File: src/rtl/matrix_result_drain_if.sv
// Read-port and result-stream bundle for matrix_result_drain.
// The drain module uses the master side; memory and sink models use the slave side.
interface matrix_result_drain_if #(
  parameter int AW  = 8,
  parameter int ODW = 32
);
  logic           rd_en_o;
  logic [AW-1:0]  rd_addr_o;
  logic [ODW-1:0] rd_data_i;
  logic [ODW-1:0] m_data_o;
  logic           m_valid_o;
  logic           m_ready_i;
  logic           m_last_o;

  modport master (
    output rd_en_o, rd_addr_o, m_data_o, m_valid_o, m_last_o,
    input  rd_data_i, m_ready_i
  );

  modport slave (
    input  rd_en_o, rd_addr_o, m_data_o, m_valid_o, m_last_o,
    output rd_data_i, m_ready_i
  );
endinterface

File: src/rtl/matrix_result_drain.sv
// Drains DIM_N*DIM_N result words in address order into a valid/ready stream with
// credit-limited read issue. Optional feature macro: RESULT_CHECKSUM_EN (adds checksum_o).
module matrix_result_drain #(
  parameter int DIM_N      = 4,
  parameter int AW         = 8,
  parameter int ODW        = 32,
  parameter int RD_LAT     = 2,
  parameter int FIFO_DEPTH = 4
) (
  input  logic clk,
  input  logic rst,
  input  logic start_i,
  output logic busy_o,
  output logic done_o,
  matrix_result_drain_if.master bus
`ifdef RESULT_CHECKSUM_EN
  ,
  output logic [ODW-1:0] checksum_o
`endif
);
  localparam int NRES = DIM_N * DIM_N;
  localparam int CW   = AW + 1;
  localparam int PW   = $clog2(FIFO_DEPTH);
  localparam int FW   = PW + 2;
  localparam logic [CW-1:0] LAST_IDX = CW'(NRES - 1);

  typedef enum logic [1:0] {IDLE, ISSUE, DRAIN, DONE} state_t;

  state_t         state;
  logic [CW-1:0]  addr;
  logic [CW-1:0]  beat_cnt;
  logic [RD_LAT-1:0] rd_vld;
  logic [FW-1:0]  fifo_count;
  logic [FW-1:0]  inflight;
  logic [PW-1:0]  wr_ptr;
  logic [PW-1:0]  rd_ptr;
  logic [ODW-1:0] fifo_mem [FIFO_DEPTH];
  logic           rd_en;
  logic           fifo_wr;
  logic           m_valid;
  logic           xfer;

  always_comb begin
    inflight = '0;
    for (int i = 0; i < RD_LAT; i++) begin
      inflight = inflight + FW'(rd_vld[i]);
    end
  end

  // A read is only issued when the FIFO is guaranteed room for it on return.
  assign rd_en   = (state == ISSUE) && ((fifo_count + inflight) < FW'(FIFO_DEPTH));
  assign fifo_wr = rd_vld[RD_LAT-1];
  assign m_valid = (fifo_count != '0);
  assign xfer    = m_valid && bus.m_ready_i;

  assign bus.rd_en_o   = rd_en;
  assign bus.rd_addr_o = addr[AW-1:0];
  assign bus.m_valid_o = m_valid;
  assign bus.m_data_o  = m_valid ? fifo_mem[rd_ptr] : '0;
  assign bus.m_last_o  = m_valid && (beat_cnt == LAST_IDX);

  always_ff @(posedge clk) begin
    if (rst) begin
      state  <= IDLE;
      addr   <= '0;
      busy_o <= 1'b0;
      done_o <= 1'b0;
    end else begin
      done_o <= 1'b0;
      case (state)
        IDLE: begin
          if (start_i) begin
            state  <= ISSUE;
            addr   <= '0;
            busy_o <= 1'b1;
          end
        end
        ISSUE: begin
          if (rd_en) begin
            addr <= addr + CW'(1);
            if (addr == LAST_IDX) state <= DRAIN;
          end
        end
        DRAIN: begin
          if (xfer && (beat_cnt == LAST_IDX)) begin
            state  <= DONE;
            busy_o <= 1'b0;
            done_o <= 1'b1;
          end
        end
        DONE: state <= IDLE;
        default: state <= IDLE;
      endcase
    end
  end

  always_ff @(posedge clk) begin
    if (rst) begin
      rd_vld     <= '0;
      wr_ptr     <= '0;
      rd_ptr     <= '0;
      fifo_count <= '0;
      beat_cnt   <= '0;
    end else begin
      rd_vld[0] <= rd_en;
      for (int i = 1; i < RD_LAT; i++) begin
        rd_vld[i] <= rd_vld[i-1];
      end
      if (fifo_wr) wr_ptr <= wr_ptr + PW'(1);
      if (xfer) begin
        rd_ptr   <= rd_ptr + PW'(1);
        beat_cnt <= (beat_cnt == LAST_IDX) ? '0 : beat_cnt + CW'(1);
      end
      case ({fifo_wr, xfer})
        2'b10:   fifo_count <= fifo_count + FW'(1);
        2'b01:   fifo_count <= fifo_count - FW'(1);
        default: fifo_count <= fifo_count;
      endcase
    end
  end

  always_ff @(posedge clk) begin
    if (fifo_wr) fifo_mem[wr_ptr] <= bus.rd_data_i;
  end

`ifdef RESULT_CHECKSUM_EN
  always_ff @(posedge clk) begin
    if (rst) begin
      checksum_o <= '0;
    end else if ((state == IDLE) && start_i) begin
      checksum_o <= '0;
    end else if (xfer) begin
      checksum_o <= checksum_o + bus.m_data_o;
    end
  end
`endif
endmodule

File: src/flat_wrapper.sv
// flat-port wrapper written by rule: the top's interface ports become plain ports
module matrix_result_drain_flat 
#(
  parameter int DIM_N      = 4,
  parameter int AW         = 8,
  parameter int ODW        = 32,
  parameter int RD_LAT     = 2,
  parameter int FIFO_DEPTH = 4
)
  (clk, rst, start_i, busy_o, done_o, bus_rd_en_o, bus_rd_addr_o, bus_m_data_o, bus_m_valid_o, bus_m_last_o, bus_rd_data_i, bus_m_ready_i);
  matrix_result_drain_if #(.AW(AW), .ODW(ODW)) bus_i ();
  input  logic clk;
  input  logic rst;
  input  logic start_i;
  output logic busy_o;
  output logic done_o;
  output wire logic [$bits(bus_i.rd_en_o)-1:0] bus_rd_en_o;
  output wire logic [$bits(bus_i.rd_addr_o)-1:0] bus_rd_addr_o;
  output wire logic [$bits(bus_i.m_data_o)-1:0] bus_m_data_o;
  output wire logic [$bits(bus_i.m_valid_o)-1:0] bus_m_valid_o;
  output wire logic [$bits(bus_i.m_last_o)-1:0] bus_m_last_o;
  input wire logic [$bits(bus_i.rd_data_i)-1:0] bus_rd_data_i;
  input wire logic [$bits(bus_i.m_ready_i)-1:0] bus_m_ready_i;
  assign bus_rd_en_o = bus_i.rd_en_o;
  assign bus_rd_addr_o = bus_i.rd_addr_o;
  assign bus_m_data_o = bus_i.m_data_o;
  assign bus_m_valid_o = bus_i.m_valid_o;
  assign bus_m_last_o = bus_i.m_last_o;
  assign bus_i.rd_data_i = bus_rd_data_i;
  assign bus_i.m_ready_i = bus_m_ready_i;
  matrix_result_drain #(.DIM_N(DIM_N), .AW(AW), .ODW(ODW), .RD_LAT(RD_LAT), .FIFO_DEPTH(FIFO_DEPTH)) u_core (.clk(clk), .rst(rst), .start_i(start_i), .busy_o(busy_o), .done_o(done_o), .bus(bus_i));
endmodule
File: config.mk
export PLATFORM = ihp-sg13g2
export DESIGN_NAME = matrix_result_drain_flat
export DESIGN_NICKNAME = d
export VERILOG_FILES = /design/src/rtl/matrix_result_drain_if.sv /design/src/rtl/matrix_result_drain.sv /design/src/flat_wrapper.sv
export SDC_FILE = /design/constraint.sdc
export NUM_CORES = 1
export LEC_CHECK = 0
export BUFFER_PORTS_ARGS = -buffer_cell sg13g2_buf_1
export CORE_UTILIZATION = 40
export DETAILED_ROUTE_END_ITERATION = 10
export PLACE_DENSITY = 0.61
export SETUP_SLACK_MARGIN = 0.1
export SKIP_CTS_REPAIR_TIMING = 1
export SYNTH_ARGS = -nofsm -noshare
export SYNTH_HDL_FRONTEND = slang
export SYNTH_SLANG_ARGS = --single-unit
File: constraint.sdc
create_clock -name clk -period 1.7 [get_ports clk]
set_input_delay 0.34 -clock clk [delete_from_list [all_inputs] [get_ports clk]]
set_output_delay 0.34 -clock clk [all_outputs]
set_load 0.03 [all_outputs]
File: ihp-sg13g2_excerpts/config.mk
# Excerpt of ihp-sg13g2/config.mk
# The design's config.mk overrides what is set with ?=.
export DONT_USE_CELLS += \
sg13g2_lgcp_1 \
sg13g2_sighold \
sg13g2_slgcp_1 \
sg13g2_dfrbp_2
export MIN_ROUTING_LAYER    ?= Metal2
export MAX_ROUTING_LAYER    ?= Metal5
File: ihp-sg13g2_excerpts/tech.lef
# Excerpt of ihp-sg13g2/lef/sg13g2_tech.lef
LAYER Metal2
  TYPE ROUTING ;
  DIRECTION VERTICAL ;
  PITCH 0.48 ;
  WIDTH 0.20 ;
END Metal2
LAYER Metal3
  TYPE ROUTING ;
  DIRECTION HORIZONTAL ;
  PITCH 0.42 ;
  WIDTH 0.20 ;
END Metal3
LAYER Metal4
  TYPE ROUTING ;
  DIRECTION VERTICAL ;
  PITCH 0.48 ;
  WIDTH 0.20 ;
END Metal4
LAYER Metal5
  TYPE ROUTING ;
  DIRECTION HORIZONTAL ;
  PITCH 0.42 ;
  WIDTH 0.20 ;
END Metal5
# Excerpt of ihp-sg13g2/lef/sg13g2_stdcell.lef
SITE CoreSite
  CLASS CORE ;
  SIZE 0.48 BY 3.78 ;
END CoreSite
File: ihp-sg13g2_excerpts/setRC.tcl
# Excerpt of ihp-sg13g2/setRC.tcl
# Resistance in kohm and capacitance in pF, per um of wire. Final timing uses extracted values instead.
set_layer_rc -layer Metal2 -resistance 2.53519E-03 -capacitance 1.69121E-04
set_layer_rc -layer Metal3 -resistance 1.54329E-03 -capacitance 1.82832E-04
set_layer_rc -layer Metal4 -resistance 6.31424E-04 -capacitance 1.66454E-04
set_layer_rc -layer Metal5 -resistance 6.84051E-04 -capacitance 8.57431E-05
set_wire_rc -signal -resistance 2.07259E-03 -capacitance 1.73072E-04
set_wire_rc -clock -resistance 2.48603E-03 -capacitance 1.44812E-04
File: ihp-sg13g2_excerpts/cells.lib
/* Excerpt of the cell library that the flow read, with its values unchanged. Cells: for some kinds
   of gate, the type with the most instances after synthesis. It also covers part of the worst setup
   path after synthesis. Delay tables are given for some arcs of that path, cut to the rows and
   columns near its slews and loads. Where several tables fit an arc's edges, the slowest sets its
   delay; tables that set no delay on this path are left out. Everything else is left out. */
/* ihp-sg13g2/lib/sg13g2_stdcell_typ_1p20V_25C.lib */
library (sg13g2_stdcell_typ_1p20V_25C) {
  delay_model : table_lookup;
  capacitive_load_unit (1,pf);
  leakage_power_unit : "1pW";
  time_unit : "1ns";
  voltage_unit : "1V";
  nom_temperature : 25;
  nom_voltage : 1.2;
  operating_conditions (sg13g2_stdcell_typ_1p20V_25C) {
    process : 1;
    temperature : 25;
    voltage : 1.2;
  }
  lu_table_template (TIMING_DELAY_7x7ds1) {
    variable_1 : input_net_transition;
    variable_2 : total_output_net_capacitance;
  }
  cell (sg13g2_and2_1) {
    area : 9.072;
    cell_leakage_power : 137.61;
    pin (X) {
      direction : "output";
      function : "(A*B)";
      timing () {
        related_pin : "B";
        timing_sense : positive_unate;
        timing_type : combinational;
        cell_fall (TIMING_DELAY_7x7ds1) {
          index_1 ("0.0186, 0.0966");
          index_2 ("0.0234, 0.039");
          values ( \
            "0.117965, 0.153018", \
            "0.155017, 0.190214" \
          );
        }
      }
    }
    pin (A) {
      direction : "input";
      capacitance : 0.00254256;
    }
    pin (B) {
      direction : "input";
      capacitance : 0.00253612;
    }
  }
  cell (sg13g2_buf_1) {
    area : 7.2576;
    cell_leakage_power : 110.317;
    pin (X) {
      direction : "output";
      function : "A";
      timing () {
        related_pin : "A";
        timing_sense : positive_unate;
        timing_type : combinational;
        cell_rise (TIMING_DELAY_7x7ds1) {
          index_1 ("0.0186, 0.0966, 0.174");
          index_2 ("0.001, 0.0234, 0.039, 0.0648");
          values ( \
            "0.0497009, 0.115315, 0.158891, 0.230819", \
            "0.0829743, 0.149228, 0.192875, 0.26469", \
            "0.103788, 0.170779, 0.214343, 0.286279" \
          );
        }
      }
    }
    pin (A) {
      direction : "input";
      capacitance : 0.00226339;
    }
  }
  cell (sg13g2_buf_2) {
    area : 9.072;
    pin (X) {
      direction : "output";
      function : "A";
      timing () {
        related_pin : "A";
        timing_sense : positive_unate;
        timing_type : combinational;
        cell_rise (TIMING_DELAY_7x7ds1) {
          index_1 ("0.0966, 0.174");
          index_2 ("0.0468, 0.078, 0.1296");
          values ( \
            "0.164723, 0.20844, 0.280341", \
            "0.190429, 0.234213, 0.306203" \
          );
        }
      }
    }
    pin (A) {
      direction : "input";
      capacitance : 0.00261926;
    }
  }
  cell (sg13g2_dfrbpq_1) {
    area : 48.9888;
    cell_leakage_power : 510.516;
    pin (Q) {
      direction : "output";
      function : "IQ";
      timing () {
        related_pin : "CLK";
        timing_sense : non_unate;
        timing_type : rising_edge;
        cell_rise (TIMING_DELAY_7x7ds1) {
          index_1 ("0.0186, 0.0966");
          index_2 ("0.001, 0.0234");
          values ( \
            "0.156312, 0.221556", \
            "0.193883, 0.259702" \
          );
        }
      }
    }
    pin (CLK) {
      direction : "input";
      capacitance : 0.00276968;
    }
    pin (D) {
      direction : "input";
      capacitance : 0.00141962;
    }
    pin (RESET_B) {
      direction : "input";
      capacitance : 0.00508666;
    }
    ff (IQ,IQN) {
      clear : "RESET_B'";
      clocked_on : "CLK";
      next_state : "D";
    }
  }
  cell (sg13g2_mux2_1) {
    area : 18.144;
    cell_leakage_power : 246.339;
    pin (X) {
      direction : "output";
      function : "(!S*A0)+(S*A1)";
    }
    pin (A0) {
      direction : "input";
      capacitance : 0.00278055;
    }
    pin (A1) {
      direction : "input";
      capacitance : 0.00288461;
    }
    pin (S) {
      direction : "input";
      capacitance : 0.00505031;
    }
  }
  cell (sg13g2_mux4_1) {
    area : 38.1024;
    pin (X) {
      direction : "output";
      function : "(A0*(!S0*!S1))+(A1*(S0*!S1))+(A2*(!S0*S1))+(A3*(S0*S1))";
      timing () {
        related_pin : "S0";
        timing_sense : negative_unate;
        timing_type : combinational;
        when : "(A2 * !A3 * S1)";
        cell_fall (TIMING_DELAY_7x7ds1) {
          index_1 ("0.174, 0.3294");
          index_2 ("0.001, 0.0234, 0.039");
          values ( \
            "0.259685, 0.3404, 0.380296", \
            "0.296848, 0.377372, 0.417106" \
          );
        }
      }
    }
    pin (A0) {
      direction : "input";
      capacitance : 0.0027824;
    }
    pin (A1) {
      direction : "input";
      capacitance : 0.00275974;
    }
    pin (A2) {
      direction : "input";
      capacitance : 0.00278105;
    }
    pin (A3) {
      direction : "input";
      capacitance : 0.00284281;
    }
    pin (S0) {
      direction : "input";
      capacitance : 0.00824878;
    }
    pin (S1) {
      direction : "input";
      capacitance : 0.00501805;
    }
  }
}
**Use of the excerpt's cells after synthesis**

Instances and area:

| cell | number | total area (sq um) |
|---|---|---|
| dfrbpq_1 | 162 | 7936.2 |
| mux2_1 | 130 | 2358.7 |
| and2_1 | 40 | 362.9 |
| mux4_1 | 32 | 1219.3 |
| buf_1 | 31 | 225.0 |
| buf_2 | 16 | 145.2 |
| other types (26) | 171 | 1692.8 |
| total | 582 | 13940.0 |

**Cell delays on the worst setup path before layout**

No wires, ideal clock.

- Path type: flip-flop to output port
- Clock arrival at the launching flip-flop: 0.0000 ns

Arc by arc:

| cell | pins | edge in and out | input transition (ns) | load (pF) | cell delay (ns) | output arrival (ns) |
|---|---|---|---|---|---|---|
| dfrbpq_1 | CLK to Q | rise to rise | 0.0000 | 0.0023 | 0.1511 | 0.1511 |
| buf_1 | A to X | rise to rise | 0.0221 | 0.0276 | 0.1287 | 0.2798 |
| buf_2 | A to X | rise to rise | 0.1208 | 0.0983 | 0.2448 | 0.5246 |
| mux4_1 | S0 to X | rise to fall | 0.2084 | 0.0025 | 0.2732 | 0.7979 |
| and2_1 | B to X | fall to fall | 0.0397 | 0.0300 | 0.1428 | 0.9407 |

- Arrival time: 0.9407 ns
- Required time: 1.3600 ns
- Setup slack: 0.4193 ns

==> out/qor.txt <==
global-route wire length before repair - 38480 um
Yosys cell types - 32
die area - 0.04914 mm^2
worst-case clock skew - 0.02388 ns
CP max stage delay - 0.29 ns
# DRC - 0
Tcrit/Tclk final - 98.37%
Slew Limit Fails - 0
ANT cells - 0
Post-Synthesis Mean Instance Area - 23.95 um^2
Cell Rows - 49
WS Path Type - reg2out
Pre-Repair DR Iteration Count - 4
fmax - 0.5980 GHz
CTS H-tree lvls - 5
Post-DRT Antenna Nets - 0
I/O pins - 81
vias in the first global route - 5665
initial antenna violation count - 0
I/O Buffers - 80
top cells by area in the synthesized netlist - dfrbpq_1, mux2_1, mux4_1
failing checks - fanout limit
Die Height - 221.7 um
Critical-path top delay cell - nor4_2
CTS Sinks - 162
tap cell count - 0
PwrDens - 808.0 mW/mm^2
most frequent cells in the layout - tiehi, dfrbpq_1, mux2_1
share of cells above drive strength 1 - 14.24%
max_slew headroom - 84.75%
WP data arrival - 1.33 ns
TritonCTS buffer count - 49
Synth Register Bits - 162
register area share after synthesis - 56.93%
Max rail drop VDD - 13.98 mV
cell type with the largest total area after synthesis - dfrbpq_1
CTS clk-pin slew, worst paths - 0.03 ns
max-fanout violation count - 1
CTS tree - done
core area - 0.03450 mm^2
largest family of logic cells by synthesized area - multiplexers
XOR/XNOR Fraction of Synth Area - 1.666%
Place WS - 0.1358 ns
CP most frequent cell - buf_16
final hold vios - 0
DRT iter0 DRCs - 195
Max Root-Sink Buffers - 3
Yosys top cell area share - 56.93%
post-synthesis compound-gate area fraction - 1.340%
Worst-Skew Late Latency - 0.38 ns
wl on Metal2 - 13180 um
final core occ - 51.98%
vias per cell - 5.654
Final setup viols - 0
CP Cell Sequence - nor4_2, inv_4, buf_16, buf_16, and2_2, buf_8
Post-DP HPWL - 17630 um
RSZ-0062 raised after global routing - true
Starting Density - 40.41%
required time of the critical path - 1.36 ns
Max Cap Violations - 0
Die W - 221.7 um
Mapped Cells - 582
final worst slack - 0.02767 ns
final wirelength - 24710 um
synthesis-to-layout area growth - 28.62%
worst-path fanout max - 7
# fillers - 1848
post-synthesis cell area - 0.01394 mm^2
Final Power - 14.49 mW
RePlAce Congestion - 0.5076
area share of and/or/nand/nor cells after synthesis - 10.69%
Layout Nets - 928
Worst-Margin Slew - 0.3823 ns
Metal4 wire len - 229 um
Metal3 routed WL - 11300 um
Tmin final - 1.672 ns
Synth Flop Type - dfrbpq_1
vias post-DR - 5043
gr ovfl total - 0
commonest non-fill, non-tap cell in the layout - tiehi
Crit. End Element - primary output
CP startpoint kind - flip-flop
mux cell area share after synthesis - 25.67%
CTS root buffer - buf_8
Hold/Removal Path Class - in2reg
post-DR wirelength/cell - 27.71 um
Yosys Warn Count - 1
run status - finished, violations left
Leak - 1170 nW
largest net degree at the start of global routing - 17
GRT Util Overall - 6.789%
-- synth_stat cells (2+ instances only) --
library cell    n
nand4_1        12
nand3_1        22
inv_1           7
buf_1          31
xnor2_1         7
mux4_1         32
nand2_1        18
xor2_1          9
nor2_2          2
buf_8           4
and2_1         40
nor2b_1        10
dfrbpq_1      162
nor3_1          8
nor4_1         10
mux2_1        130
nor4_2          2
a21oi_1         5
buf_2          16
nor2_1         28
nand2b_1        2
and4_1          3
o21ai_1        13
-- worst paths after layout --
| kind | start | end | slack (ns) | depth (start not counted) |
|---|---|---|---|---|
| setup / recovery | u_core.fifo_count[1] | bus_m_data_o[28] | 0.03 | 6 |
| hold / removal | bus_rd_data_i[20] | u_core.fifo_mem[1][20] | 0.19 | 2 |
| setup reg to reg | u_core.rd_vld[1] | u_core.addr[7] | 0.36 | 8 |
| hold reg to reg | u_core.busy_o | u_core.busy_o | 0.31 | 2 |
-- registers in the layout, summed over array words and instances (netlist names), named ones only --
signal,cells
u_core.fifo_count,4
u_core.done_o,1
u_core.addr,9
u_core.fifo_mem,128
u_core.wr_ptr,2
u_core.rd_ptr,2
u_core.rd_vld,2
u_core.beat_cnt,9
u_core.state,2
u_core.busy_o,1
-- worst max-delay path, delay by kind of cell, from the launching register on --
| family | cells | cell delay (ns) |
|---|---|---|
| buf+inv | 4 | 0.38 |
| flops | 1 | 0.20 |
| simple gates | 2 | 0.38 |
-- cells by family after synthesis --
group                     count (synthesis)
muxes                                   162
DFF                                     162
buffers and inverters                    59
AOI/OAI and AO/OA                        20
xor gates and xnor gates                 16
and+or+nand+nor                         162
other                                     1
-- layer usage --
| metal | share of wire (%) | track usage (%) | vias to the layer above |
|---|---|---|---|
| Metal1 | - | - | 2695 |
| Metal2 | 53 | 16.43 | 2302 |
| Metal3 | 46 | 11.21 | 46 |
| Metal5 | 0 | 0 | - |
| Metal4 | 0.93 | 0 | 0 |
-- report_power, final --
part	total, mW	switching, mW	internal, mW
Clock	4.06	1.27	2.79
Combinational	4.09	1.65	2.44
Sequential	6.33	0.278	6.05
Total	14.5	3.20	11.3
-- cell type report --
type	count	area [um^2]	area share, %
clock buffer	49	1504	8.389
clock inverter	2	10.89	0.06072
inverter	8	48.99	0.2732
multi-input combinational	360	5516	30.76
sequential	162	7945	44.31
tie	162	1176	6.557
timing repair buffer	149	1729	9.644
-- through the flow --
| step | hold slack (ns) | instances | setup TNS [ns] | area, um^2 |
|---|---|---|---|---|
| finish | 0.1890 | 892 | 0 | 17930 |
| global route | 0.1371 | 892 | -2.104 | 17930 |
| CTS | 0.1573 | 873 | -6.894 | 17180 |
| detailed placement | 0.3040 | 822 | 0 | 15660 |
| global placement | 0.3038 | 822 | 0 | 15660 |
| floorplan | 0.2914 | 743 | 0 | 15110 |
(Power assumes the default switching activity.)
